[src/rtl/tcam_lookup_sched_if.sv]
// Client-side bus of the TCAM lookup scheduler.
//   lk_valid/lk_id/lk_ready     : per-requester lookup request and one-hot grant
//   rsp_valid/rsp_port/rsp_hit/
//   rsp_dst/rsp_ready           : lookup result handshake
//   wr_valid/wr_addr/wr_data/
//   wr_mask/wr_ready            : TCAM entry write
//   flush_req/flush_done        : invalidate-all request and completion pulse
// master = requesters side, slave = scheduler side.
interface tcam_lookup_sched_if #(
  parameter int NUM_REQ     = 4,
  parameter int ID_Width    = 4,
  parameter int AddressSize = 4
);
  localparam int Bits = 2 * ID_Width;
  localparam int PW   = $clog2(NUM_REQ);

  logic [NUM_REQ-1:0]          lk_valid;
  logic [NUM_REQ*ID_Width-1:0] lk_id;
  logic [NUM_REQ-1:0]          lk_ready;

  logic                        rsp_valid;
  logic [PW-1:0]               rsp_port;
  logic                        rsp_hit;
  logic [ID_Width-1:0]         rsp_dst;
  logic                        rsp_ready;

  logic                        wr_valid;
  logic [AddressSize-1:0]      wr_addr;
  logic [Bits-1:0]             wr_data;
  logic [Bits-1:0]             wr_mask;
  logic                        wr_ready;

  logic                        flush_req;
  logic                        flush_done;

  modport master (
    output lk_valid, lk_id, rsp_ready, wr_valid, wr_addr, wr_data, wr_mask, flush_req,
    input  lk_ready, rsp_valid, rsp_port, rsp_hit, rsp_dst, wr_ready, flush_done
  );

  modport slave (
    input  lk_valid, lk_id, rsp_ready, wr_valid, wr_addr, wr_data, wr_mask, flush_req,
    output lk_ready, rsp_valid, rsp_port, rsp_hit, rsp_dst, wr_ready, flush_done
  );
endinterface

[src/rtl/tcam_lookup_sched.sv]
// TCAM lookup scheduler: arbitrates flush, entry writes and round-robin lookups
// onto a single TCAM macro, one operation in flight at a time.
// Ports:
//   clk, rst          : rising-edge clock, synchronous active-high reset
//   bus (slave)       : lookup / response / write / flush handshakes
//   tcam_cs .. tcam_a : macro control strobes, data, mask and address
//   tcam_do, tcam_hit,
//   tcam_hitline      : macro read data, compare hit and per-word hit lines
//
// state   | meaning
// IDLE    | arbitrate flush > write > lookup
// WRITE   | write captured entry into TCAM (valid bit set)
// FLUSH   | invalidate all entries, pulse flush_done
// COMPARE | search with the granted packet ID in the upper half of the key
// READ    | read the first matching word, capture the result
// RESP    | hold the result until rsp_ready
module tcam_lookup_sched #(
  parameter int NUM_REQ     = 4,
  parameter int ID_Width    = 4,
  parameter int Bits        = 2 * ID_Width,
  parameter int AddressSize = 4,
  parameter int Words       = 2 ** AddressSize,
  parameter int PW          = $clog2(NUM_REQ)
) (
  input  logic                   clk,
  input  logic                   rst,
  tcam_lookup_sched_if.slave     bus,
  output logic                   tcam_cs,
  output logic                   tcam_wr,
  output logic                   tcam_cmp,
  output logic                   tcam_rd,
  output logic                   tcam_flush,
  output logic                   tcam_vbi,
  output logic [Bits-1:0]        tcam_di,
  output logic [Bits-1:0]        tcam_mskb,
  output logic [AddressSize-1:0] tcam_a,
  input  logic [Bits-1:0]        tcam_do,
  input  logic                   tcam_hit,
  input  logic [Words-1:0]       tcam_hitline
);

  typedef enum logic [2:0] {IDLE, WRITE, FLUSH, COMPARE, READ, RESP} state_t;

  state_t                 state;
  logic [PW-1:0]          last_grant;
  logic [PW-1:0]          gnt_q;
  logic [PW-1:0]          gnt_idx;
  logic [PW-1:0]          cand;
  logic                   gnt_any;
  logic [AddressSize-1:0] wr_addr_q;
  logic [AddressSize-1:0] hit_idx;
  logic                   idle_ok;
  logic                   wr_take;
  logic                   lk_take;
  logic                   unused_do;

  assign unused_do = ^tcam_do[Bits-1:ID_Width];

  // Round-robin search starting just after the last granted requester.
  always_comb begin
    gnt_any = 1'b0;
    gnt_idx = '0;
    cand    = '0;
    for (int i = 0; i < NUM_REQ; i++) begin
      cand = last_grant + PW'(i + 1);
      if (!gnt_any && bus.lk_valid[cand]) begin
        gnt_any = 1'b1;
        gnt_idx = cand;
      end
    end
  end

  // Lowest matching word wins; no match reads word 0.
  always_comb begin
    hit_idx = '0;
    for (int i = Words - 1; i >= 0; i--) begin
      if (tcam_hitline[i]) hit_idx = AddressSize'(i);
    end
  end

  // Ready outputs are combinational so a request is accepted in the same
  // IDLE cycle it is granted; they stay low while reset is applied.
  assign idle_ok      = !rst && (state == IDLE);
  assign wr_take      = idle_ok && !bus.flush_req && bus.wr_valid;
  assign lk_take      = idle_ok && !bus.flush_req && !bus.wr_valid && gnt_any;
  assign bus.wr_ready = wr_take;

  always_comb begin
    bus.lk_ready = '0;
    if (lk_take) bus.lk_ready[gnt_idx] = 1'b1;
  end

  assign tcam_a = (state == WRITE) ? wr_addr_q :
                  (state == READ)  ? hit_idx   : '0;

  always_ff @(posedge clk) begin
    if (rst) begin
      state          <= IDLE;
      last_grant     <= PW'(NUM_REQ - 1);
      gnt_q          <= '0;
      wr_addr_q      <= '0;
      bus.rsp_valid  <= 1'b0;
      bus.rsp_port   <= '0;
      bus.rsp_hit    <= 1'b0;
      bus.rsp_dst    <= '0;
      bus.flush_done <= 1'b0;
      tcam_cs        <= 1'b0;
      tcam_wr        <= 1'b0;
      tcam_cmp       <= 1'b0;
      tcam_rd        <= 1'b0;
      tcam_flush     <= 1'b0;
      tcam_vbi       <= 1'b0;
      tcam_di        <= '0;
      tcam_mskb      <= '0;
    end else begin
      // Strobes are single-cycle: set on entry to their state, cleared here.
      tcam_cs        <= 1'b0;
      tcam_wr        <= 1'b0;
      tcam_cmp       <= 1'b0;
      tcam_rd        <= 1'b0;
      tcam_flush     <= 1'b0;
      tcam_vbi       <= 1'b0;
      tcam_di        <= '0;
      tcam_mskb      <= '0;
      bus.flush_done <= 1'b0;
      case (state)
        IDLE: begin
          if (bus.flush_req) begin
            state          <= FLUSH;
            tcam_cs        <= 1'b1;
            tcam_flush     <= 1'b1;
            bus.flush_done <= 1'b1;
          end else if (bus.wr_valid) begin
            state     <= WRITE;
            wr_addr_q <= bus.wr_addr;
            tcam_cs   <= 1'b1;
            tcam_wr   <= 1'b1;
            tcam_vbi  <= 1'b1;
            tcam_di   <= bus.wr_data;
            tcam_mskb <= bus.wr_mask;
          end else if (gnt_any) begin
            state      <= COMPARE;
            last_grant <= gnt_idx;
            gnt_q      <= gnt_idx;
            tcam_cs    <= 1'b1;
            tcam_cmp   <= 1'b1;
            // Key = {id, don't-care}; only the ID half takes part in the match.
            tcam_di    <= {bus.lk_id[gnt_idx*ID_Width +: ID_Width], {ID_Width{1'b0}}};
            tcam_mskb  <= {{ID_Width{1'b1}}, {ID_Width{1'b0}}};
          end
        end
        WRITE, FLUSH: state <= IDLE;
        COMPARE: begin
          state   <= READ;
          tcam_cs <= 1'b1;
          tcam_rd <= 1'b1;
        end
        READ: begin
          state         <= RESP;
          bus.rsp_valid <= 1'b1;
          bus.rsp_port  <= gnt_q;
          bus.rsp_hit   <= tcam_hit;
          bus.rsp_dst   <= tcam_hit ? tcam_do[ID_Width-1:0] : '0;
        end
        RESP: begin
          if (bus.rsp_ready) begin
            bus.rsp_valid <= 1'b0;
            state         <= IDLE;
          end
        end
        default: state <= IDLE;
      endcase
    end
  end

endmodule

[src/flat_wrapper.sv]
// flat-port wrapper written by rule: the top's interface ports become plain ports
module tcam_lookup_sched_flat 
#(
  parameter int NUM_REQ     = 4,
  parameter int ID_Width    = 4,
  parameter int Bits        = 2 * ID_Width,
  parameter int AddressSize = 4,
  parameter int Words       = 2 ** AddressSize,
  parameter int PW          = $clog2(NUM_REQ)
)
  (clk, rst, tcam_cs, tcam_wr, tcam_cmp, tcam_rd, tcam_flush, tcam_vbi, tcam_di, tcam_mskb, tcam_a, tcam_do, tcam_hit, tcam_hitline, bus_lk_valid, bus_lk_id, bus_rsp_ready, bus_wr_valid, bus_wr_addr, bus_wr_data, bus_wr_mask, bus_flush_req, bus_lk_ready, bus_rsp_valid, bus_rsp_port, bus_rsp_hit, bus_rsp_dst, bus_wr_ready, bus_flush_done);
  tcam_lookup_sched_if #(.NUM_REQ(NUM_REQ), .ID_Width(ID_Width), .AddressSize(AddressSize)) bus_i ();
  input  logic clk;
  input  logic rst;
  output logic tcam_cs;
  output logic tcam_wr;
  output logic tcam_cmp;
  output logic tcam_rd;
  output logic tcam_flush;
  output logic tcam_vbi;
  output logic [Bits-1:0] tcam_di;
  output logic [Bits-1:0] tcam_mskb;
  output logic [AddressSize-1:0] tcam_a;
  input  logic [Bits-1:0] tcam_do;
  input  logic tcam_hit;
  input  logic [Words-1:0] tcam_hitline;
  input wire logic [$bits(bus_i.lk_valid)-1:0] bus_lk_valid;
  input wire logic [$bits(bus_i.lk_id)-1:0] bus_lk_id;
  input wire logic [$bits(bus_i.rsp_ready)-1:0] bus_rsp_ready;
  input wire logic [$bits(bus_i.wr_valid)-1:0] bus_wr_valid;
  input wire logic [$bits(bus_i.wr_addr)-1:0] bus_wr_addr;
  input wire logic [$bits(bus_i.wr_data)-1:0] bus_wr_data;
  input wire logic [$bits(bus_i.wr_mask)-1:0] bus_wr_mask;
  input wire logic [$bits(bus_i.flush_req)-1:0] bus_flush_req;
  output wire logic [$bits(bus_i.lk_ready)-1:0] bus_lk_ready;
  output wire logic [$bits(bus_i.rsp_valid)-1:0] bus_rsp_valid;
  output wire logic [$bits(bus_i.rsp_port)-1:0] bus_rsp_port;
  output wire logic [$bits(bus_i.rsp_hit)-1:0] bus_rsp_hit;
  output wire logic [$bits(bus_i.rsp_dst)-1:0] bus_rsp_dst;
  output wire logic [$bits(bus_i.wr_ready)-1:0] bus_wr_ready;
  output wire logic [$bits(bus_i.flush_done)-1:0] bus_flush_done;
  assign bus_i.lk_valid = bus_lk_valid;
  assign bus_i.lk_id = bus_lk_id;
  assign bus_i.rsp_ready = bus_rsp_ready;
  assign bus_i.wr_valid = bus_wr_valid;
  assign bus_i.wr_addr = bus_wr_addr;
  assign bus_i.wr_data = bus_wr_data;
  assign bus_i.wr_mask = bus_wr_mask;
  assign bus_i.flush_req = bus_flush_req;
  assign bus_lk_ready = bus_i.lk_ready;
  assign bus_rsp_valid = bus_i.rsp_valid;
  assign bus_rsp_port = bus_i.rsp_port;
  assign bus_rsp_hit = bus_i.rsp_hit;
  assign bus_rsp_dst = bus_i.rsp_dst;
  assign bus_wr_ready = bus_i.wr_ready;
  assign bus_flush_done = bus_i.flush_done;
  tcam_lookup_sched #(.NUM_REQ(NUM_REQ), .ID_Width(ID_Width), .Bits(Bits), .AddressSize(AddressSize), .Words(Words), .PW(PW)) u_core (.clk(clk), .rst(rst), .bus(bus_i), .tcam_cs(tcam_cs), .tcam_wr(tcam_wr), .tcam_cmp(tcam_cmp), .tcam_rd(tcam_rd), .tcam_flush(tcam_flush), .tcam_vbi(tcam_vbi), .tcam_di(tcam_di), .tcam_mskb(tcam_mskb), .tcam_a(tcam_a), .tcam_do(tcam_do), .tcam_hit(tcam_hit), .tcam_hitline(tcam_hitline));
endmodule
[config.mk]
export PLATFORM = ihp-sg13g2
export DESIGN_NAME = tcam_lookup_sched_flat
export DESIGN_NICKNAME = d
export VERILOG_FILES = /design/src/rtl/tcam_lookup_sched_if.sv /design/src/rtl/tcam_lookup_sched.sv /design/src/flat_wrapper.sv
export SDC_FILE = /design/constraint.sdc
export NUM_CORES = 1
export LEC_CHECK = 0
export ABC_AREA = 0
export BUFFER_PORTS_ARGS = -buffer_cell sg13g2_buf_2
export CORE_UTILIZATION = 47
export CTS_BUF_LIST = sg13g2_buf_8 sg13g2_buf_16
export DETAILED_ROUTE_END_ITERATION = 7
export PLACE_DENSITY = 0.9
export SETUP_SLACK_MARGIN = 0.15
export SYNTH_ARGS = -nofsm -noshare
export SYNTH_HDL_FRONTEND = slang
export SYNTH_SLANG_ARGS = --single-unit
[constraint.sdc]
create_clock -name clk -period 1.2 [get_ports clk]
set_input_delay 0.06 -clock clk [delete_from_list [all_inputs] [get_ports clk]]
set_output_delay 0.06 -clock clk [all_outputs]
set_load 0.02 [all_outputs]
[ihp-sg13g2_excerpts/config.mk]
# From ihp-sg13g2/config.mk (excerpt)
# A value set with ?= is a default, which the design's own settings replace.
export DONT_USE_CELLS += \
sg13g2_lgcp_1 \
sg13g2_sighold \
sg13g2_slgcp_1 \
sg13g2_dfrbp_2
export IO_PLACER_V ?= Metal2
export IO_PLACER_H ?= Metal3
export CORE_MARGIN ?= 17.5
export PLACE_DENSITY ?= 0.65
export MIN_ROUTING_LAYER    ?= Metal2
export MAX_ROUTING_LAYER    ?= Metal5
[ihp-sg13g2_excerpts/tech.lef]
# From ihp-sg13g2/lef/sg13g2_tech.lef (excerpt)
LAYER Metal1
  TYPE ROUTING ;
  DIRECTION HORIZONTAL ;
  PITCH 0.42 ;
  WIDTH 0.16 ;
END Metal1
LAYER Metal2
  TYPE ROUTING ;
  DIRECTION VERTICAL ;
  PITCH 0.48 ;
  WIDTH 0.20 ;
END Metal2
LAYER Metal3
  TYPE ROUTING ;
  DIRECTION HORIZONTAL ;
  PITCH 0.42 ;
  WIDTH 0.20 ;
END Metal3
LAYER Metal4
  TYPE ROUTING ;
  DIRECTION VERTICAL ;
  PITCH 0.48 ;
  WIDTH 0.20 ;
END Metal4
LAYER Metal5
  TYPE ROUTING ;
  DIRECTION HORIZONTAL ;
  PITCH 0.42 ;
  WIDTH 0.20 ;
END Metal5
# From ihp-sg13g2/lef/sg13g2_stdcell.lef (excerpt)
SITE CoreSite
  CLASS CORE ;
  SIZE 0.48 BY 3.78 ;
END CoreSite
[ihp-sg13g2_excerpts/setRC.tcl]
# From ihp-sg13g2/setRC.tcl (excerpt)
# Resistance in kohm and capacitance in pF, per um of wire. Final timing uses extracted values instead.
set_layer_rc -layer Metal2 -resistance 2.53519E-03 -capacitance 1.69121E-04
set_layer_rc -layer Metal3 -resistance 1.54329E-03 -capacitance 1.82832E-04
set_layer_rc -layer Metal4 -resistance 6.31424E-04 -capacitance 1.66454E-04
set_layer_rc -layer Metal5 -resistance 6.84051E-04 -capacitance 8.57431E-05
set_wire_rc -signal -resistance 2.07259E-03 -capacitance 1.73072E-04
set_wire_rc -clock -resistance 2.48603E-03 -capacitance 1.44812E-04
[ihp-sg13g2_excerpts/cells.lib]
/* Excerpt of the cell library that the flow read, with its values unchanged. Cells: for some kinds
   of gate, the type with the most instances after synthesis (run 1). It also covers part of the
   worst setup path after layout (run 1). Delay tables are given for some arcs of that path, cut to
   the rows and columns near its slews and loads. Where several tables fit an arc's edges, the
   slowest sets its delay; tables that set no delay on this path are left out. Other cells,
   attributes and tables are omitted. */
/* ihp-sg13g2/lib/sg13g2_stdcell_typ_1p20V_25C.lib */
library (sg13g2_stdcell_typ_1p20V_25C) {
  delay_model : table_lookup;
  capacitive_load_unit (1,pf);
  leakage_power_unit : "1pW";
  time_unit : "1ns";
  voltage_unit : "1V";
  nom_temperature : 25;
  nom_voltage : 1.2;
  operating_conditions (sg13g2_stdcell_typ_1p20V_25C) {
    process : 1;
    temperature : 25;
    voltage : 1.2;
  }
  lu_table_template (TIMING_DELAY_7x7ds1) {
    variable_1 : input_net_transition;
    variable_2 : total_output_net_capacitance;
  }
  cell (sg13g2_a21oi_1) {
    area : 9.072;
    cell_leakage_power : 114.477;
    pin (Y) {
      direction : "output";
      function : "!((A1*A2)+B1)";
      max_capacitance : 0.3;
    }
    pin (A1) {
      direction : "input";
      capacitance : 0.00301392;
    }
    pin (A2) {
      direction : "input";
      capacitance : 0.00304949;
    }
    pin (B1) {
      direction : "input";
      capacitance : 0.00287829;
    }
  }
  cell (sg13g2_a22oi_1) {
    area : 10.8486;
    pin (Y) {
      direction : "output";
      function : "!((A1*A2)+(B1*B2))";
      max_capacitance : 0.3;
      timing () {
        related_pin : "B1";
        timing_sense : negative_unate;
        timing_type : combinational;
        when : "(A1 * !A2)";
        cell_rise (TIMING_DELAY_7x7ds1) {
          index_1 ("0.0186, 0.0966");
          index_2 ("0.001, 0.0234, 0.039");
          values ( \
            "0.0570122, 0.189285, 0.279486", \
            "0.0875936, 0.225227, 0.315707" \
          );
        }
      }
    }
    pin (A1) {
      direction : "input";
      capacitance : 0.00310361;
    }
    pin (A2) {
      direction : "input";
      capacitance : 0.00309569;
    }
    pin (B1) {
      direction : "input";
      capacitance : 0.00303787;
    }
    pin (B2) {
      direction : "input";
      capacitance : 0.00301539;
    }
  }
  cell (sg13g2_buf_8) {
    area : 23.5872;
    pin (X) {
      direction : "output";
      function : "A";
      max_capacitance : 2.4;
      timing () {
        related_pin : "A";
        timing_sense : positive_unate;
        timing_type : combinational;
        cell_rise (TIMING_DELAY_7x7ds1) {
          index_1 ("0.0186, 0.0966");
          index_2 ("0.001, 0.1872");
          values ( \
            "0.0558704, 0.128711", \
            "0.0936785, 0.167695" \
          );
        }
        cell_fall (TIMING_DELAY_7x7ds1) {
          index_1 ("0.0186, 0.0966");
          index_2 ("0.001, 0.1872");
          values ( \
            "0.0630408, 0.128584", \
            "0.100198, 0.166951" \
          );
        }
      }
    }
    pin (A) {
      direction : "input";
      capacitance : 0.00856578;
    }
  }
  cell (sg13g2_dfrbpq_1) {
    area : 48.9888;
    cell_leakage_power : 510.516;
    pin (Q) {
      direction : "output";
      function : "IQ";
      max_capacitance : 0.3;
    }
    pin (CLK) {
      direction : "input";
      capacitance : 0.00276968;
    }
    pin (D) {
      direction : "input";
      capacitance : 0.00141962;
    }
    pin (RESET_B) {
      direction : "input";
      capacitance : 0.00508666;
    }
    ff (IQ,IQN) {
      clear : "RESET_B'";
      clocked_on : "CLK";
      next_state : "D";
    }
  }
  cell (sg13g2_dfrbpq_2) {
    area : 50.8032;
    pin (Q) {
      direction : "output";
      function : "IQ";
      max_capacitance : 0.6;
      timing () {
        related_pin : "CLK";
        timing_sense : non_unate;
        timing_type : rising_edge;
        cell_rise (TIMING_DELAY_7x7ds1) {
          index_1 ("0.0186, 0.0966");
          index_2 ("0.001, 0.0468");
          values ( \
            "0.167479, 0.239245", \
            "0.205028, 0.276785" \
          );
        }
      }
    }
    pin (CLK) {
      direction : "input";
      capacitance : 0.00277906;
    }
    pin (D) {
      direction : "input";
      capacitance : 0.00142328;
    }
    pin (RESET_B) {
      direction : "input";
      capacitance : 0.00513072;
    }
    ff (IQ,IQN) {
      clear : "RESET_B'";
      clocked_on : "CLK";
      next_state : "D";
    }
  }
  cell (sg13g2_inv_1) {
    area : 5.4432;
    cell_leakage_power : 63.0032;
    pin (Y) {
      direction : "output";
      function : "!(A)";
      max_capacitance : 0.3;
    }
    pin (A) {
      direction : "input";
      capacitance : 0.00286745;
    }
  }
  cell (sg13g2_mux2_1) {
    area : 18.144;
    pin (X) {
      direction : "output";
      function : "(!S*A0)+(S*A1)";
      max_capacitance : 0.3;
      timing () {
        related_pin : "S";
        timing_sense : negative_unate;
        timing_type : combinational;
        when : "(A0 * !A1)";
        cell_fall (TIMING_DELAY_7x7ds1) {
          index_1 ("0.0186, 0.0966, 0.174");
          index_2 ("0.001, 0.0234");
          values ( \
            "0.138607, 0.204684", \
            "0.171992, 0.237997", \
            "0.193266, 0.259153" \
          );
        }
      }
    }
    pin (A0) {
      direction : "input";
      capacitance : 0.00278055;
    }
    pin (A1) {
      direction : "input";
      capacitance : 0.00288461;
    }
    pin (S) {
      direction : "input";
      capacitance : 0.00505031;
    }
  }
  cell (sg13g2_nand2_1) {
    area : 7.2576;
    cell_leakage_power : 81.2456;
    pin (Y) {
      direction : "output";
      function : "!(A*B)";
      max_capacitance : 0.3;
    }
    pin (A) {
      direction : "input";
      capacitance : 0.00288593;
    }
    pin (B) {
      direction : "input";
      capacitance : 0.00297812;
    }
  }
  cell (sg13g2_nor2_1) {
    area : 7.2576;
    cell_leakage_power : 82.9235;
    pin (Y) {
      direction : "output";
      function : "!(A+B)";
      max_capacitance : 0.3;
    }
    pin (A) {
      direction : "input";
      capacitance : 0.00304068;
    }
    pin (B) {
      direction : "input";
      capacitance : 0.00291906;
    }
  }
  cell (sg13g2_nor2_2) {
    area : 10.8864;
    pin (Y) {
      direction : "output";
      function : "!(A+B)";
      max_capacitance : 0.3;
      timing () {
        related_pin : "A";
        timing_sense : negative_unate;
        timing_type : combinational;
        cell_rise (TIMING_DELAY_7x7ds1) {
          index_1 ("0.0186, 0.0966, 0.174");
          index_2 ("0.001, 0.0234");
          values ( \
            "0.0393946, 0.106203", \
            "0.0627281, 0.136898", \
            "0.0745904, 0.16073" \
          );
        }
      }
    }
    pin (A) {
      direction : "input";
      capacitance : 0.00580332;
    }
    pin (B) {
      direction : "input";
      capacitance : 0.00560432;
    }
  }
  cell (sg13g2_o21ai_1) {
    area : 9.072;
    pin (Y) {
      direction : "output";
      function : "!((A1+A2)*B1)";
      max_capacitance : 0.3;
      timing () {
        related_pin : "B1";
        timing_sense : negative_unate;
        timing_type : combinational;
        when : "(!A1 * A2)";
        cell_fall (TIMING_DELAY_7x7ds1) {
          index_1 ("0.0966, 0.174");
          index_2 ("0.001, 0.0234");
          values ( \
            "0.0513187, 0.164905", \
            "0.0623565, 0.198658" \
          );
        }
      }
    }
    pin (A1) {
      direction : "input";
      capacitance : 0.00337155;
    }
    pin (A2) {
      direction : "input";
      capacitance : 0.0033406;
    }
    pin (B1) {
      direction : "input";
      capacitance : 0.00320963;
    }
  }
}
### Word-level counts from Yosys, hierarchy flattened

Cells that the tools add are included.

* bits in registers: 40
* bits of input ports: 70
* output and inout port bits: 40
* word-level logic and storage cells: 114

* add/sub/neg operators: 3
* magnitude comparators: 6
* equal/unequal tests: 6
* shift-type cells: 1
* muxes and demuxes: 56
* bitwise gates (word level): 3
* reductions and logical operators: 24

Operators with widths (number)
* $mux 4: 20
* $mux 8: 4
* $mux 1: 16
* $shiftx 16x5->4: 1
* $lt 2x3->1 const B: 5
* $mux 3: 4
* $pmux 3 s4: 1
* $logic_and 1x1->1: 9
* $bmux 1 s2: 4
* $mux 2: 4
* $eq 3x3->1 const B: 2
* $logic_not 1->1: 6
* $add 2x2->2 const B: 2
* $ne 4x3->1 const B: 1
* $pmux 1 s2: 2
* $reduce_and 2->1: 2
* $reduce_and 4->1: 1
* $reduce_or 4->1: 1
* $eq 3x1->1 const B: 1
* $eq 3x2->1 const B: 1
* $logic_not 3->1: 1
* $not 1->1: 3
* $reduce_and 3->1: 1
* $reduce_or 3->1: 1
* other kinds (6): 6

### Depth between registers and ports, before layout

Gate-level depths: netlist (run 1).

* depth in word-level cells: 18
* mapped depth: 7
* gate-level depth less buffers: 6

### Worst setup path before layout (run 1)

No wires, ideal clock.

* path kind: reg2out
* start point: register u_core.state[2]
* end point: output port bus_lk_ready[2]
* arrival time: 0.984 ns
* required time: 1.140 ns
* setup slack: 0.156 ns
* stages on the path, launching flop included: 7
* path buffers: 1
* cells stage by stage: dfrbpq_1 > nor3_2 > nor2b_2 > and2_1 > buf_8 > nor2b_2 > nor2b_1

* cells in the longest elaborated chain, start to end: 6

Ends and longest elaborated chain
* from (decl): RTL line tcam_lookup_sched.sv:44 `state_t state;`
* from (signal assigned): RTL line tcam_lookup_sched.sv:98 `state <= IDLE;`
* from (signal assigned): RTL line tcam_lookup_sched.sv:129 `state <= FLUSH;`
* from (signal assigned): RTL line tcam_lookup_sched.sv:134 `state <= WRITE;`
* $logic_not 3->1: RTL line tcam_lookup_sched.sv:83 `assign idle_ok = !rst && (state == IDLE);`
* $logic_and 1x1->1: RTL line tcam_lookup_sched.sv:83
* $logic_and 1x1->1 (3 in a row): RTL line tcam_lookup_sched.sv:85 `assign lk_take = idle_ok && !bus.flush_req && !bus.wr_valid && gnt_any;`
* $mux 4: RTL line tcam_lookup_sched.sv:90 `if (lk_take) bus.lk_ready[gnt_idx] = 1'b1;`
* to (decl): RTL line flat_wrapper.sv:35 `output wire logic [$bits(bus_i.lk_ready)-1:0] bus_lk_ready;`

No other way between the ends.

### Worst setup path after layout (run 1)

* start point: register u_core.last_grant[1]
* end point: output port bus_lk_ready[0]

* cells in the longest elaborated chain, start to end: 18

Ends and longest elaborated chain
* from (decl): RTL line tcam_lookup_sched.sv:45 `logic [PW-1:0] last_grant;`
* from (signal assigned): RTL line tcam_lookup_sched.sv:99 `last_grant <= PW'(NUM_REQ - 1);`
* from (signal assigned): RTL line tcam_lookup_sched.sv:143 `last_grant <= gnt_idx;`
* $add 2x1->2: RTL line tcam_lookup_sched.sv:65 `cand = last_grant + PW'(i + 1);`
* $bmux 1 s2: RTL line tcam_lookup_sched.sv:66 `if (!gnt_any && bus.lk_valid[cand]) begin`
* $mux 1 (implied by the code): RTL line tcam_lookup_sched.sv:66
* $mux 1: RTL line tcam_lookup_sched.sv:66
* $logic_not 1->1: RTL line tcam_lookup_sched.sv:66
* $logic_and 1x1->1: RTL line tcam_lookup_sched.sv:66
* $mux 1: RTL line tcam_lookup_sched.sv:66
* $logic_not 1->1: RTL line tcam_lookup_sched.sv:66
* [... 2 more ...]
* $logic_not 1->1: RTL line tcam_lookup_sched.sv:66
* $logic_and 1x1->1: RTL line tcam_lookup_sched.sv:66
* $mux 2: RTL line tcam_lookup_sched.sv:66
* $lt 2x3->1 (implied by the code) / $ge 2x1->1 (equally long branches): RTL line tcam_lookup_sched.sv:90
* $logic_and 1x1->1 (implied by the code): RTL line tcam_lookup_sched.sv:90
* $mux 1 (implied by the code): RTL line tcam_lookup_sched.sv:90
* $demux 1 s2: RTL line tcam_lookup_sched.sv:90
* $mux 4 *: RTL line tcam_lookup_sched.sv:90

Every way passes the cells marked *; elsewhere a longest branch is shown, timed or not. The select of a mux whose other input is x is not followed.

### Cells and area after synthesis (run 1), for the excerpt's cell types

Instances and area
* dfrbpq_1: number 40, area of all instances 1959.6 um^2
* a21oi_1: number 21, area of all instances 190.5 um^2
* nand2_1: number 21, area of all instances 152.4 um^2
* nor2_1: number 17, area of all instances 123.4 um^2
* inv_1: number 12, area of all instances 65.3 um^2
* o21ai_1: number 10, area of all instances 90.7 um^2
* mux2_1: number 7, area of all instances 127.0 um^2
* a22oi_1: number 5, area of all instances 54.2 um^2
* buf_8: number 3, area of all instances 70.8 um^2
* nor2_2: number 1, area of all instances 10.9 um^2
* other types (18): number 70, area of all instances 769.3 um^2
* all cells: number 207, area of all instances 3614.1 um^2

### Worst setup path after layout (run 1), arc by arc

Extracted parasitics: loads include the wires, and delays are computed at the effective capacitance, not at the whole load.

* path kind: reg2out
* launch clock arrival: 0.1683 ns

Arcs
* dfrbpq_2: timing arc CLK -> Q, edges rise -> rise, input wire delay 0.0000 ns, slew at the input 0.0276 ns, fanout 6, output load 0.0239 pF, arc delay 0.2076 ns
* mux2_1: timing arc S -> X, edges rise -> fall, input wire delay 0.0001 ns, slew at the input 0.0601 ns, fanout 1, output load 0.0100 pF, arc delay 0.1828 ns
* a22oi_1: timing arc B1 -> Y, edges fall -> rise, input wire delay 0.0002 ns, slew at the input 0.0540 ns, fanout 1, output load 0.0099 pF, arc delay 0.1243 ns
* o21ai_1: timing arc B1 -> Y, edges rise -> fall, input wire delay 0.0002 ns, slew at the input 0.1206 ns, fanout 1, output load 0.0045 pF, arc delay 0.0734 ns
* buf_4: timing arc A -> X, edges fall -> fall, input wire delay 0.0000 ns, slew at the input 0.0542 ns, fanout 5, output load 0.0358 pF, arc delay 0.1034 ns
* buf_8: timing arc A -> X, edges fall -> fall, input wire delay 0.0009 ns, slew at the input 0.0415 ns, fanout 4, output load 0.0229 pF, arc delay 0.0816 ns
* nor2_2: timing arc A -> Y, edges fall -> rise, input wire delay 0.0003 ns, slew at the input 0.0245 ns, fanout 1, output load 0.0124 pF, arc delay 0.0753 ns
* buf_8: timing arc A -> X, edges rise -> rise, input wire delay 0.0002 ns, slew at the input 0.0804 ns, fanout 1, output load 0.0248 pF, arc delay 0.0951 ns

* arrival time: 1.1143 ns
* required time: 1.1400 ns
* setup slack: 0.0257 ns

==> metrics list, run 1 <==
* Maxcap violations: 0
- Initial core utilization: 49.8%
- The critical path in this run is classified as reg -> out.
* Gr usage total: 7.80%
* Average routed wire per standard cell: 23.8 um
- For this design the static power due to leakage is 161 nW.
- The internal power of the cells totals 2.64 mW.
* Row cnt: 22
- IR analysis of the VDD net gives a maximum drop of 6.85 mV.
- The die covers 15,100 um^2.
- Placement-stage worst setup slack: 0.0191 ns
- Ports: 110
- Switching Fraction: 17.0%
- For this run, the top clock speed supported by timing is 0.852 GHz.
- The number of buffers and inverters on the critical path is 3.
- The path class of the tightest hold or removal check is in -> reg.
- The floorplan step set the die width to 123 um.
- Vertical die dimension: 123 um
- Via count of the routed design: 2,018
- The repair_antennas step left the layout with diodes totalling 0.
* Fraction of layout cells with a size suffix above 1: 37.9%
- Clock-pin slew of the registers on the worst-case setup and hold paths: 0.03 ns
- Highest fanout seen on the critical path: 6
* Buffers from clock root to sink, at most: 2
- FF+latch count, synth: 40
- Finished Core Util: 74.4%
* Antenna-violating nets left: 0
- Most used cells in the layout excluding fill and tap cells: sg13g2_buf_2 (106), sg13g2_tiehi (40), sg13g2_dfrbpq_1 (36)
- In this design, the critical path's most frequently occurring cell is sg13g2_buf_8.
- In this run, the clock network consumes 27.7% of the power.
* Overflow after GRT: 0
- Pins over their fanout limit: 0
* Synthesis-to-finish area growth: 49.5%
- Via-per-instance ratio: 5.24
- The number of antenna violations at the first check in global routing was 0.
- Count of distinct cell types in the synthesized netlist: 28
- # clock sinks: 40
- Delay-heaviest family, CP: buffers and inverters
- Cell count after synthesis: 207
- The cell area that synthesis handed to floorplanning was 3610 um^2.
* H-tree lvl count: 3
- Library cell used as clock root buffer: sg13g2_buf_8
* Sequential share of the synthesized area: 54.2%
- Data on the critical path is required at its endpoint by 1.14 ns.
- In this run the biggest area consumer among cell types represents 54.2% of the synthesized area.
- Synth Area per Inst: 17.5 um^2
- Routability-driven placement finished with a final weighted congestion of 0.547.
- Floorplan core area: 7260 um^2
- The worst setup path is launched from a register.
- The first global-routing pass estimated 12.9 mm of wire.
* Commonest non-fill, non-tap cell in the layout: sg13g2_buf_2
- Number of placed cells counting well taps: 354
* Max-slew headroom: 91.0%
* Run status: completed
- The number of endpoints with negative hold slack in the final report was 0.
* Clock latency at the later pin of the worst-skew pair: 0.17 ns
- The via count of the first global-routing pass was 1,884.
- The count of buffers added on input and output ports is 105.
- For this design, the slowest cell found on the critical path is sg13g2_dfrbpq_2.
- Setup repair after global routing could not meet its margin everywhere.
* Power dissipated by switching net loads: 0.541 mW
* First-pass iteration count of the detailed router: 4
* Largest net degree at the start of global routing: 9
- TritonCTS built the clock tree.
- Power spread over the standard cell area amounts to 588 nW/um^2.
* WP data arrival: 1.11 ns
* Cells along the critical path: mux2_1 > a22oi_1 > o21ai_1 > buf_4 > buf_8 > nor2_2 > buf_8
- DRC violations left: 0
* Post-layout min period: 1.17 ns
- Cell types with the largest area share after synthesis: sg13g2_dfrbpq_1 (54%), sg13g2_a21oi_1 (5.3%), sg13g2_nand2_1 (4.2%)
- Setup slack closes at 0.0257 ns.
- Largest stage delay on the critical path: 0.21 ns
- Worst slack on hold paths: 0.0397 ns
- Top cell type by total area after synthesis: sg13g2_dfrbpq_1
- For this run, the number of Yosys warnings is 1.
- Fill count: 314
- The share of total power dissipated in combinational logic is 12.8%.
- For this block, the routed nets add up to 9.15 mm of wire.
* TritonCTS Buffers: 9
- Storage element area: 1970 um^2
- The final critical path takes up 97.9% of the cycle.
- Worst clock skew: 0.00206 ns
* Setup crit end kind: output port
- Final Net Count: 457
- The number of pins exceeding their max-slew limit in the final report was 0.
- In the final layout, the multi-input gates occupy 1510 um^2.
- Once detailed placement completed, the half-perimeter wirelength came to 7.14 mm.
- Number of standard cells in the final layout excluding fillers: 385
* Worst-Margin Slew: 0.225 ns
* Sequential cell fraction of total power: 59.5%
- Setup violations remaining at the end of the flow were counted as 0.
- Number of DRC violations after detailed-routing iteration 0: 114
- Tap cell count: 0
[layout make-up]
class                      count  share of cell area, %
clock buffer                   9                   3.93
inverter                      12                   1.24
multi-input combinational    145                   28.0
sequential                    40                   36.4
tie                           40                   5.37
timing repair buffer         139                   25.1
[what timing repair did]
item / 4_1_cts / 5_1_grt
setup buffers: 13 / 9
endpoints found under the setup margin: 15 / 29
cloned: 0 / 0
hold buffers: 0 / 0
pin swaps: 2 / 10
gates resized for setup: 12 / 20
[power by group through the flow]
stage / clock network, mW / registers, mW / logic (mW)
2_1_floorplan: 0 / 1.92 / 0.183
3_3_place_gp: 0 / 1.90 / 0.328
3_5_place_dp: 0 / 1.91 / 0.338
4_1_cts: 0.897 / 1.89 / 0.365
5_1_grt: 0.939 / 1.89 / 0.438
6_report: 0.881 / 1.89 / 0.406
[synthesized netlist by cell type (all sizes together)]
| library cell | instances |
|---|---|
| dfrbpq | 40 |
| nand2 | 22 |
| a21oi | 21 |
| nor2 | 18 |
| inv | 12 |
| nor2b | 12 |
| and2 | 11 |
| o21ai | 10 |
| buf | 9 |
| nand2b | 8 |
| mux2 | 7 |
| nand3 | 7 |
| a21o | 6 |
| nor3 | 6 |
| a22oi | 5 |
| or2 | 4 |
| mux4 | 3 |
| nor4 | 3 |
| nand3b | 1 |
| or3 | 1 |
| tiehi | 1 |
[routing by layer]
metal   vias up  wire [um]  global-route usage, %
Metal1     1050          -                      -
Metal5        -          0                      0
Metal3       80       3180                   9.92
Metal4        0        537                  0.184
Metal2      888       5430                   22.8
[metrics by stage]
stage | total power, mW | area, um^2 | TNS (ns)
after floorplan | 2.10 | 3900 | 0
after global routing | 3.27 | 5410 | -0.140
after global placement | 2.23 | 4830 | 0
final | 3.18 | 5410 | 0
after CTS | 3.15 | 5200 | 0
after detailed placement | 2.24 | 4830 | 0
[state kept, by name (all words and copies together), names as in the netlist]
register               count
u_core.bus.rsp_hit         1
u_core.tcam_wr             1
u_core.tcam_di             8
u_core.tcam_cmp            1
u_core.wr_addr_q           4
u_core.state               3
u_core.bus.flush_done      1
u_core.bus.rsp_port        2
u_core.gnt_q               2
u_core.bus.rsp_valid       1
u_core.tcam_rd             1
u_core.tcam_cs             1
u_core.last_grant          2
u_core.tcam_mskb           8
u_core.bus.rsp_dst         4
[worst register-to-register path, delay by kind of cell (launching register included)]
kind	cells	stage delay, ns
muxes	2	0.32
DFF	1	0.21
AOI/OAI and AO/OA	2	0.19
buffers and inverters	2	0.18
and+or+nand+nor	2	0.14
[logic make-up after synthesis]
| kind of cell | count (synthesis) | synth area share (%) |
|---|---|---|
| buf+inv | 21 | 5.22 |
| simple gates | 93 | 22.3 |
| flops | 40 | 54.2 |
| mux | 10 | 6.68 |
| other cells | 1 | 0.201 |
| compound gates | 42 | 11.4 |
[final timing paths]
path              slack [ns]                     to                  start  depth (start not counted)
setup / recovery        0.03        bus_lk_ready[0]   u_core.last_grant[1]                          7
setup reg to reg        0.03      u_core.tcam_di[6]   u_core.last_grant[1]                          8
hold reg to reg         0.30  u_core.bus.rsp_dst[2]  u_core.bus.rsp_dst[2]                          2
hold / removal          0.04      u_core.tcam_di[2]         bus_wr_data[2]                          2
Power figures use the tool's default switching activity.
==> run 2: changes to the inputs <==
--- a/config.mk
+++ b/config.mk
@@ -11,6 +11,7 @@
 export CTS_BUF_LIST = sg13g2_buf_8 sg13g2_buf_16
 export DETAILED_ROUTE_END_ITERATION = 7
 export PLACE_DENSITY = 0.9
+export RECOVER_POWER = 25
 export SETUP_SLACK_MARGIN = 0.15
 export SYNTH_ARGS = -nofsm -noshare
 export SYNTH_HDL_FRONTEND = slang
==> metrics list, run 2 (same netlist as run 1, synthesis figures left out) <==
- Horizontal die dimension: 123 um (unchanged)
* Number of slew-limit violations in the final report: 0 (unchanged)
- The clock latency at the later pin of the worst-skew pair came to 0.17 ns (about the same).
* Worst-Margin Slew: 0.227 ns (+0.00224 ns)
- The standard cell core area was 7260 um^2 (unchanged).
- The clock network power share was 27.8% (about the same).
- TritonCTS clock tree: done
* Gr usage total: 7.80% (unchanged)
- First-pass GRT wire length: 12.9 mm (unchanged)
- Clock-pin slew of the registers on the worst-case setup and hold paths: 0.03 ns (about the same)
- HPWL reported at the end of detailed placement: 7.14 mm (unchanged)
- The number of endpoints with negative hold slack in the final report was 0 (unchanged).
- Run status: completed
- The worst setup path is of the reg -> out kind.
- The switching share of total power is 17.1% (+0.039 points).
* Fraction of layout cells with a size suffix above 1: 33.2% (-4.7 points)
- The static power due to leakage was 159 nW (-0.72%).
- Via count of the routed design: 2,010 (-0.40%)
* # clock sinks: 40 (unchanged)
- Post-layout min period: 1.17 ns (+0.0000798 ns)
* Period utilisation layout: 97.9% (about the same)
- Max-slew headroom: 90.9% (about the same)
* Setup repair after global routing missed its margin: true
- Fill count: 328 (+4.5%)
- The post-route DRC violation count was 0 (unchanged).
- The overall power was 3.17 mW (-0.16%).
* Number of DRC violations after detailed-routing iteration 0: 114 (unchanged)
- Overflow after GRT: 0 (unchanged)
- Placement-stage worst setup slack: 0.0191 ns (unchanged)
- The area growth from synthesis to layout is 48.6%.
- The post-cts hold buffer count was 0 (unchanged).
* Antenna violations before repair: 0 (unchanged)
* Most used cells in the layout excluding fill and tap cells: sg13g2_buf_2 (88), sg13g2_buf_1 (41), sg13g2_tiehi (40)
- Largest net degree at the start of global routing: 9 (unchanged)
- TritonCTS Buffers: 9 (unchanged)
* Number of port buffers: 105 (unchanged)
* Total internal power: 2.63 mW (-0.21%)
- The highest clock rate was 0.852 GHz (about the same).
* Row cnt: 22 (unchanged)
* Worst Hold Class: in -> reg
- Total power per unit cell area: 591 nW/um^2 (+0.44%)
- The worst setup path is launched from a register.
* Worst slack on hold paths: 0.0398 ns (+0.000120 ns)
- Library cell used as clock root buffer: sg13g2_buf_8
- Power dissipated by switching net loads: 0.542 mW (about the same)
- The final-stage net count is 457 (unchanged).
- Commonest non-fill, non-tap cell in the layout: sg13g2_buf_2
- First-pass iteration count of the detailed router: 4 (unchanged)
- Sequential cell fraction of total power: 59.6% (about the same)
* Antenna diode instance count: 0 (unchanged)
- The signal arrival time at the worst endpoint was 1.11 ns (about the same).
- Setup crit end kind: output port
* Post-route worst setup slack: 0.0257 ns (-0.0000798 ns)
- Area of the die: 15,100 um^2 (unchanged)
- The tap cell count was 0 (unchanged).
* Required time at the endpoint of the critical path: 1.14 ns (about the same)
- The vertical die dimension is 123 um (unchanged).
- The final antenna-violating net count is 0 (unchanged).
- The setup skew after layout is 0.00189 ns (-0.000176 ns).
- In the final layout, the registers with the most flip-flops are u_core.tcam_di: 8 flops, u_core.tcam_mskb: 8 flops.
- Buffers from clock root to sink, at most: 2 (unchanged)
* Pins over their fanout limit: 0 (unchanged)
- Final setup vio count: 0 (unchanged)
- Highest fanout seen on the critical path: 6 (unchanged)
- Drt total wl: 9.12 mm (-0.35%)
- The boundary pin count is 110 (unchanged).
- Initial core utilization: 49.8% (unchanged)
* Placer congestion estimate: 0.547 (unchanged)
- Average routed wire per standard cell: 23.7 um (-0.35%)
- Maxcap violations: 0 (unchanged)
- The share of the core filled with cells in the final layout came to 74.0% (-0.45 points).
- Via-per-instance ratio: 5.22 (-0.40%)
- Number of global-route vias before repair: 1,884 (unchanged)
* H-tree lvl count: 3 (unchanged)
* Combinational fraction of design power: 12.6% (-0.2 points)
* Max IR drop VDD: 6.85 mV (about the same)
* Setup TNS Final: 0 ns (unchanged)
## run 2: critical path: stages, from the launching register on
cell	delay [ns]
sg13g2_dfrbpq_2	0.21
sg13g2_mux2_1	0.18
sg13g2_a22oi_1	0.12
sg13g2_o21ai_1	0.07
sg13g2_buf_4	0.10
sg13g2_buf_8	0.08
sg13g2_nor2_2	0.08
sg13g2_buf_8	0.10
## run 2: worst paths after layout
path / from / end / slack [ns] / cells after the start
worst max-delay path: u_core.last_grant[1] / bus_lk_ready[0] / 0.03 / 7
worst max register to register: u_core.last_grant[1] / u_core.tcam_di[6] / 0.03 / 8
worst min register to register: u_core.bus.rsp_dst[2] / u_core.bus.rsp_dst[2] / 0.30 / 2
worst min-delay path: bus_wr_data[2] / u_core.tcam_di[2] / 0.04 / 2
## run 2: power groups by stage
stage / sequential (mW) / combinational [mW] / clock, mW
2_1_floorplan: 1.92 / 0.183 / 0
3_3_place_gp: 1.90 / 0.328 / 0
3_5_place_dp: 1.91 / 0.338 / 0
4_1_cts: 1.89 / 0.365 / 0.897
5_1_grt: 1.89 / 0.433 / 0.939
6_report: 1.89 / 0.400 / 0.882
## run 2: what timing repair did
action                     in CTS  in global routing
pin swaps                       2                 10
cloned                          0                  0
gates resized for setup        12                 20
hold endpoints to repair        0                  0
setup buffers                  13                  9
setup endpoints to repair      15                 29
## run 2: layout make-up
class / count / area, um^2 / share of cell area (%)
repair buffers: 139 / 1320 / 24.6
multi-input cells: 145 / 1510 / 28.2
tie cells: 40 / 290 / 5.40
flip-flops and latches: 40 / 1970 / 36.6
inverters: 12 / 67.1 / 1.25
clock buffers: 9 / 212 / 3.95
## run 2: metrics by stage
| step | std cells | cell area, um^2 |
|---|---|---|
| 6_report | 385 | 5370 |
| 5_1_grt | 385 | 5370 |
| 3_5_place_dp | 354 | 4830 |
| 4_1_cts | 376 | 5200 |
| 2_1_floorplan | 246 | 3900 |
| 3_3_place_gp | 354 | 4830 |
## run 2: per-layer routing
metal	vias up	global-route usage (%)	wire [um]	part of all wire, %
Metal4	0	0.184	569	6.2
Metal3	83	9.92	3150	35
Metal5	-	0	0	0
Metal1	1049	-	-	-
Metal2	878	22.8	5390	59
==> run 3: changes to the inputs <==
--- a/config.mk
+++ b/config.mk
@@ -10,7 +10,7 @@
 export CORE_UTILIZATION = 47
 export CTS_BUF_LIST = sg13g2_buf_8 sg13g2_buf_16
 export DETAILED_ROUTE_END_ITERATION = 7
-export PLACE_DENSITY = 0.9
+export PLACE_DENSITY = 0.81
 export RECOVER_POWER = 25
 export SETUP_SLACK_MARGIN = 0.15
 export SYNTH_ARGS = -nofsm -noshare
==> metrics list, run 3 (same netlist as run 1, synthesis figures left out) <==
* Total power per unit cell area: 594 nW/um^2 (+0.60%)
- The delay of the slowest cell on the worst path was 0.19 ns (-0.02 ns).
- The setup skew after layout came to 0.00144 ns (-0.000451 ns).
- Maxcap violations: 0 (unchanged)
- The average detailed-routed wire length per instance is 22.1 um (-6.6%).
- TritonCTS clock tree: done
- The buffer levels on the longest clock path is 2 (unchanged).
* Ports: 110 (unchanged)
- The critical path required time is 1.14 ns (about the same).
- Run status: completed
- The total number of vias came to 1,887 (-6.1%).
* Number of DRC violations after detailed-routing iteration 0: 74 (-35%)
* Period utilisation layout: 92.7% (-5.2 points)
- The via count of the first global-routing pass is 1,852 (-1.7%).
* Drt total wl: 8.51 mm (-6.6%)
* Pins over their fanout limit: 0 (unchanged)
- Slowest stage cell, crit path: sg13g2_dfrbpq_1
- The share of total power in combinational logic was 12.1% (-0.5 points).
* TritonCTS Buffers: 9 (unchanged)
* Via-per-instance ratio: 4.90 (-6.1%)
* Clock latency at the later pin of the worst-skew pair: 0.17 ns (about the same)
- Antenna diode instance count: 0 (unchanged)
- Antenna-violating nets left: 0 (unchanged)
* Leakage: 158 nW (-0.60%)
- Walking the worst path, the cells encountered are nand3b_1 > nand3_1 > o21ai_1 > buf_2 > buf_1 > nor2b_2 > and2_1 > buf_8.
- Worst slack on hold paths: 0.0450 ns (+0.00519 ns)
- Horizontal die dimension: 123 um (unchanged)
* Fill count: 353 (+7.6%)
* Worst setup path category: reg -> out
- Most used cells in the layout excluding fill and tap cells: sg13g2_buf_2 (92), sg13g2_buf_1 (42), sg13g2_tiehi (40)
- The length of the first detailed-routing pass in iterations was 4 (unchanged).
- Launching element type of the critical path: register
* Floorplan core area: 7260 um^2 (unchanged)
- Worst reg2reg setup slack: 0.10 ns (+0.07 ns)
- Worst reg2reg path startpoint: u_core.last_grant[1]
- Registers with the most flip-flops: u_core.tcam_di: 8 flops, u_core.tcam_mskb: 8 flops
- Antenna violations before repair: 0 (unchanged)
- # hold bufs at CTS: 0 (unchanged)
- Final count of hold timing violations: 0 (unchanged)
- Initial core utilization: 49.8% (unchanged)
* Top achievable clock speed: 0.899 GHz (+5.6%)
* Switching Fraction: 16.7% (-0.42 points)
* First-pass GRT wire length: 12.4 mm (-3.1%)
- H-tree lvl count: 3 (unchanged)
- The final-stage net count is 457 (unchanged).
- The number of failing setup endpoints in the final timing report is 0 (unchanged).
- Vertical die dimension: 123 um (unchanged)
* Largest net degree at the start of global routing: 9 (unchanged)
* Library cell used as clock root buffer: sg13g2_buf_8
* # clock sinks: 40 (unchanged)
- The worst setup path is captured at an output port.
- The clock transition time at the flip-flop clock pins of the worst setup and hold paths came to 0.03 ns (about the same).
* Number of port buffers: 105 (unchanged)
* Placer congestion estimate: 0.541 (-1.0%)
* Max-slew headroom: 90.5% (-0.43 points)
* Worst-Margin Slew: 0.238 ns (+0.0107 ns)
- Part of the power in the clock network: 27.8% (about the same)
- Synthesis-to-finish area growth: 46.4%
- Start point of the worst min-delay path: bus_wr_mask[3]
- Power dissipated by switching net loads: 0.523 mW (-3.4%)
- WP data arrival: 1.05 ns (-0.06 ns)
- The peak supply drop was 12.1 mV (+77%).
- The remaining global-route overflow was 0 (unchanged).
- The post-route DRC violation count was 0 (unchanged).
* Tap cell count: 0 (unchanged)
- Setup repair after global routing missed its margin: true
- Area of the die: 15,100 um^2 (unchanged)
- The path class of the tightest hold or removal check is in -> reg.
* Fraction of layout cells with a size suffix above 1: 32.7% (-0.52 points)
- CP startpoint: u_core.last_grant[0]
- The overall track demand over capacity in global routing is 7.41% (-0.39 points).
- The largest fanout on the critical path is 3 (-3).
- Leaving out fill and tap cells, the most frequent cell in the layout is sg13g2_buf_2.
* Number of slew-limit violations in the final report: 0 (unchanged)
- The detailed placement HPWL was 6.78 mm (-5.1%).
- The portion of total power attributed to sequential cells is 60.1% (+0.5 points).
- The internal power summed over all cells was 2.62 mW (-0.43%).
* Row cnt: 22 (unchanged)
* Post-layout min period: 1.11 ns (-0.0625 ns)
* Finished Core Util: 72.8% (-1.1 points)
## run 3: layer usage
layer   GRT usage [%]  up-vias  routed length [um]
Metal1              -     1045                   -
Metal3           10.2       45                3180
Metal5              0        -                   0
Metal4          0.184        0                 265
Metal2           20.6      797                5070
## run 3: through the flow
| step | setup TNS (ns) | area, um^2 | power [mW] | setup WS [ns] | std cells |
|---|---|---|---|---|---|
| floorplan | 0 | 3900 | 2.10 | 0.156 | 246 |
| global placement | 0 | 4810 | 2.23 | 0.0103 | 353 |
| detailed placement | -0.0352 | 4810 | 2.24 | -0.0352 | 353 |
| CTS | 0 | 5180 | 3.15 | 0.101 | 378 |
| global route | 0 | 5290 | 3.26 | 0.00366 | 385 |
| finish | 0 | 5290 | 3.14 | 0.0882 | 385 |
## run 3: layout make-up
class	instances	area [um^2]	area share, %
Sequential cell	40	1970	37.2
Tie cell	40	290	5.49
Inverter	12	70.8	1.34
Multi-Input combinational cell	145	1500	28.4
Clock buffer	9	212	4.01
Timing Repair Buffer	139	1250	23.6
## run 3: worst max-delay path: cells and delay by family, from the launching register on
family | cells | cell delay, ns
buffers and inverters | 3 | 0.27
flip-flops | 1 | 0.19
AO/OA/AOI/OAI | 1 | 0.06
AND/OR/NAND/NOR | 4 | 0.37
## run 3: worst paths after layout
path	endpoint	cells past startpoint
setup / recovery	bus_lk_ready[3]	8
hold / removal	u_core.tcam_mskb[3]	2
setup reg to reg	u_core.tcam_di[6]	8
hold reg to reg	u_core.gnt_q[0]	2
## run 3: power by group through the flow
stage / Combinational [mW] / Sequential (mW) / Clock [mW]
6_report: 0.380 / 1.89 / 0.872
5_1_grt: 0.413 / 1.89 / 0.950
4_1_cts: 0.355 / 1.89 / 0.901
3_5_place_dp: 0.331 / 1.90 / 0
3_3_place_gp: 0.324 / 1.90 / 0
2_1_floorplan: 0.183 / 1.92 / 0
## run 3: timing repair
action	CTS	global route
resized for setup	13	18
hold endpoints to repair	0	0
setup endpoints to repair	17	26
pin swaps	4	4
setup buffers	16	7
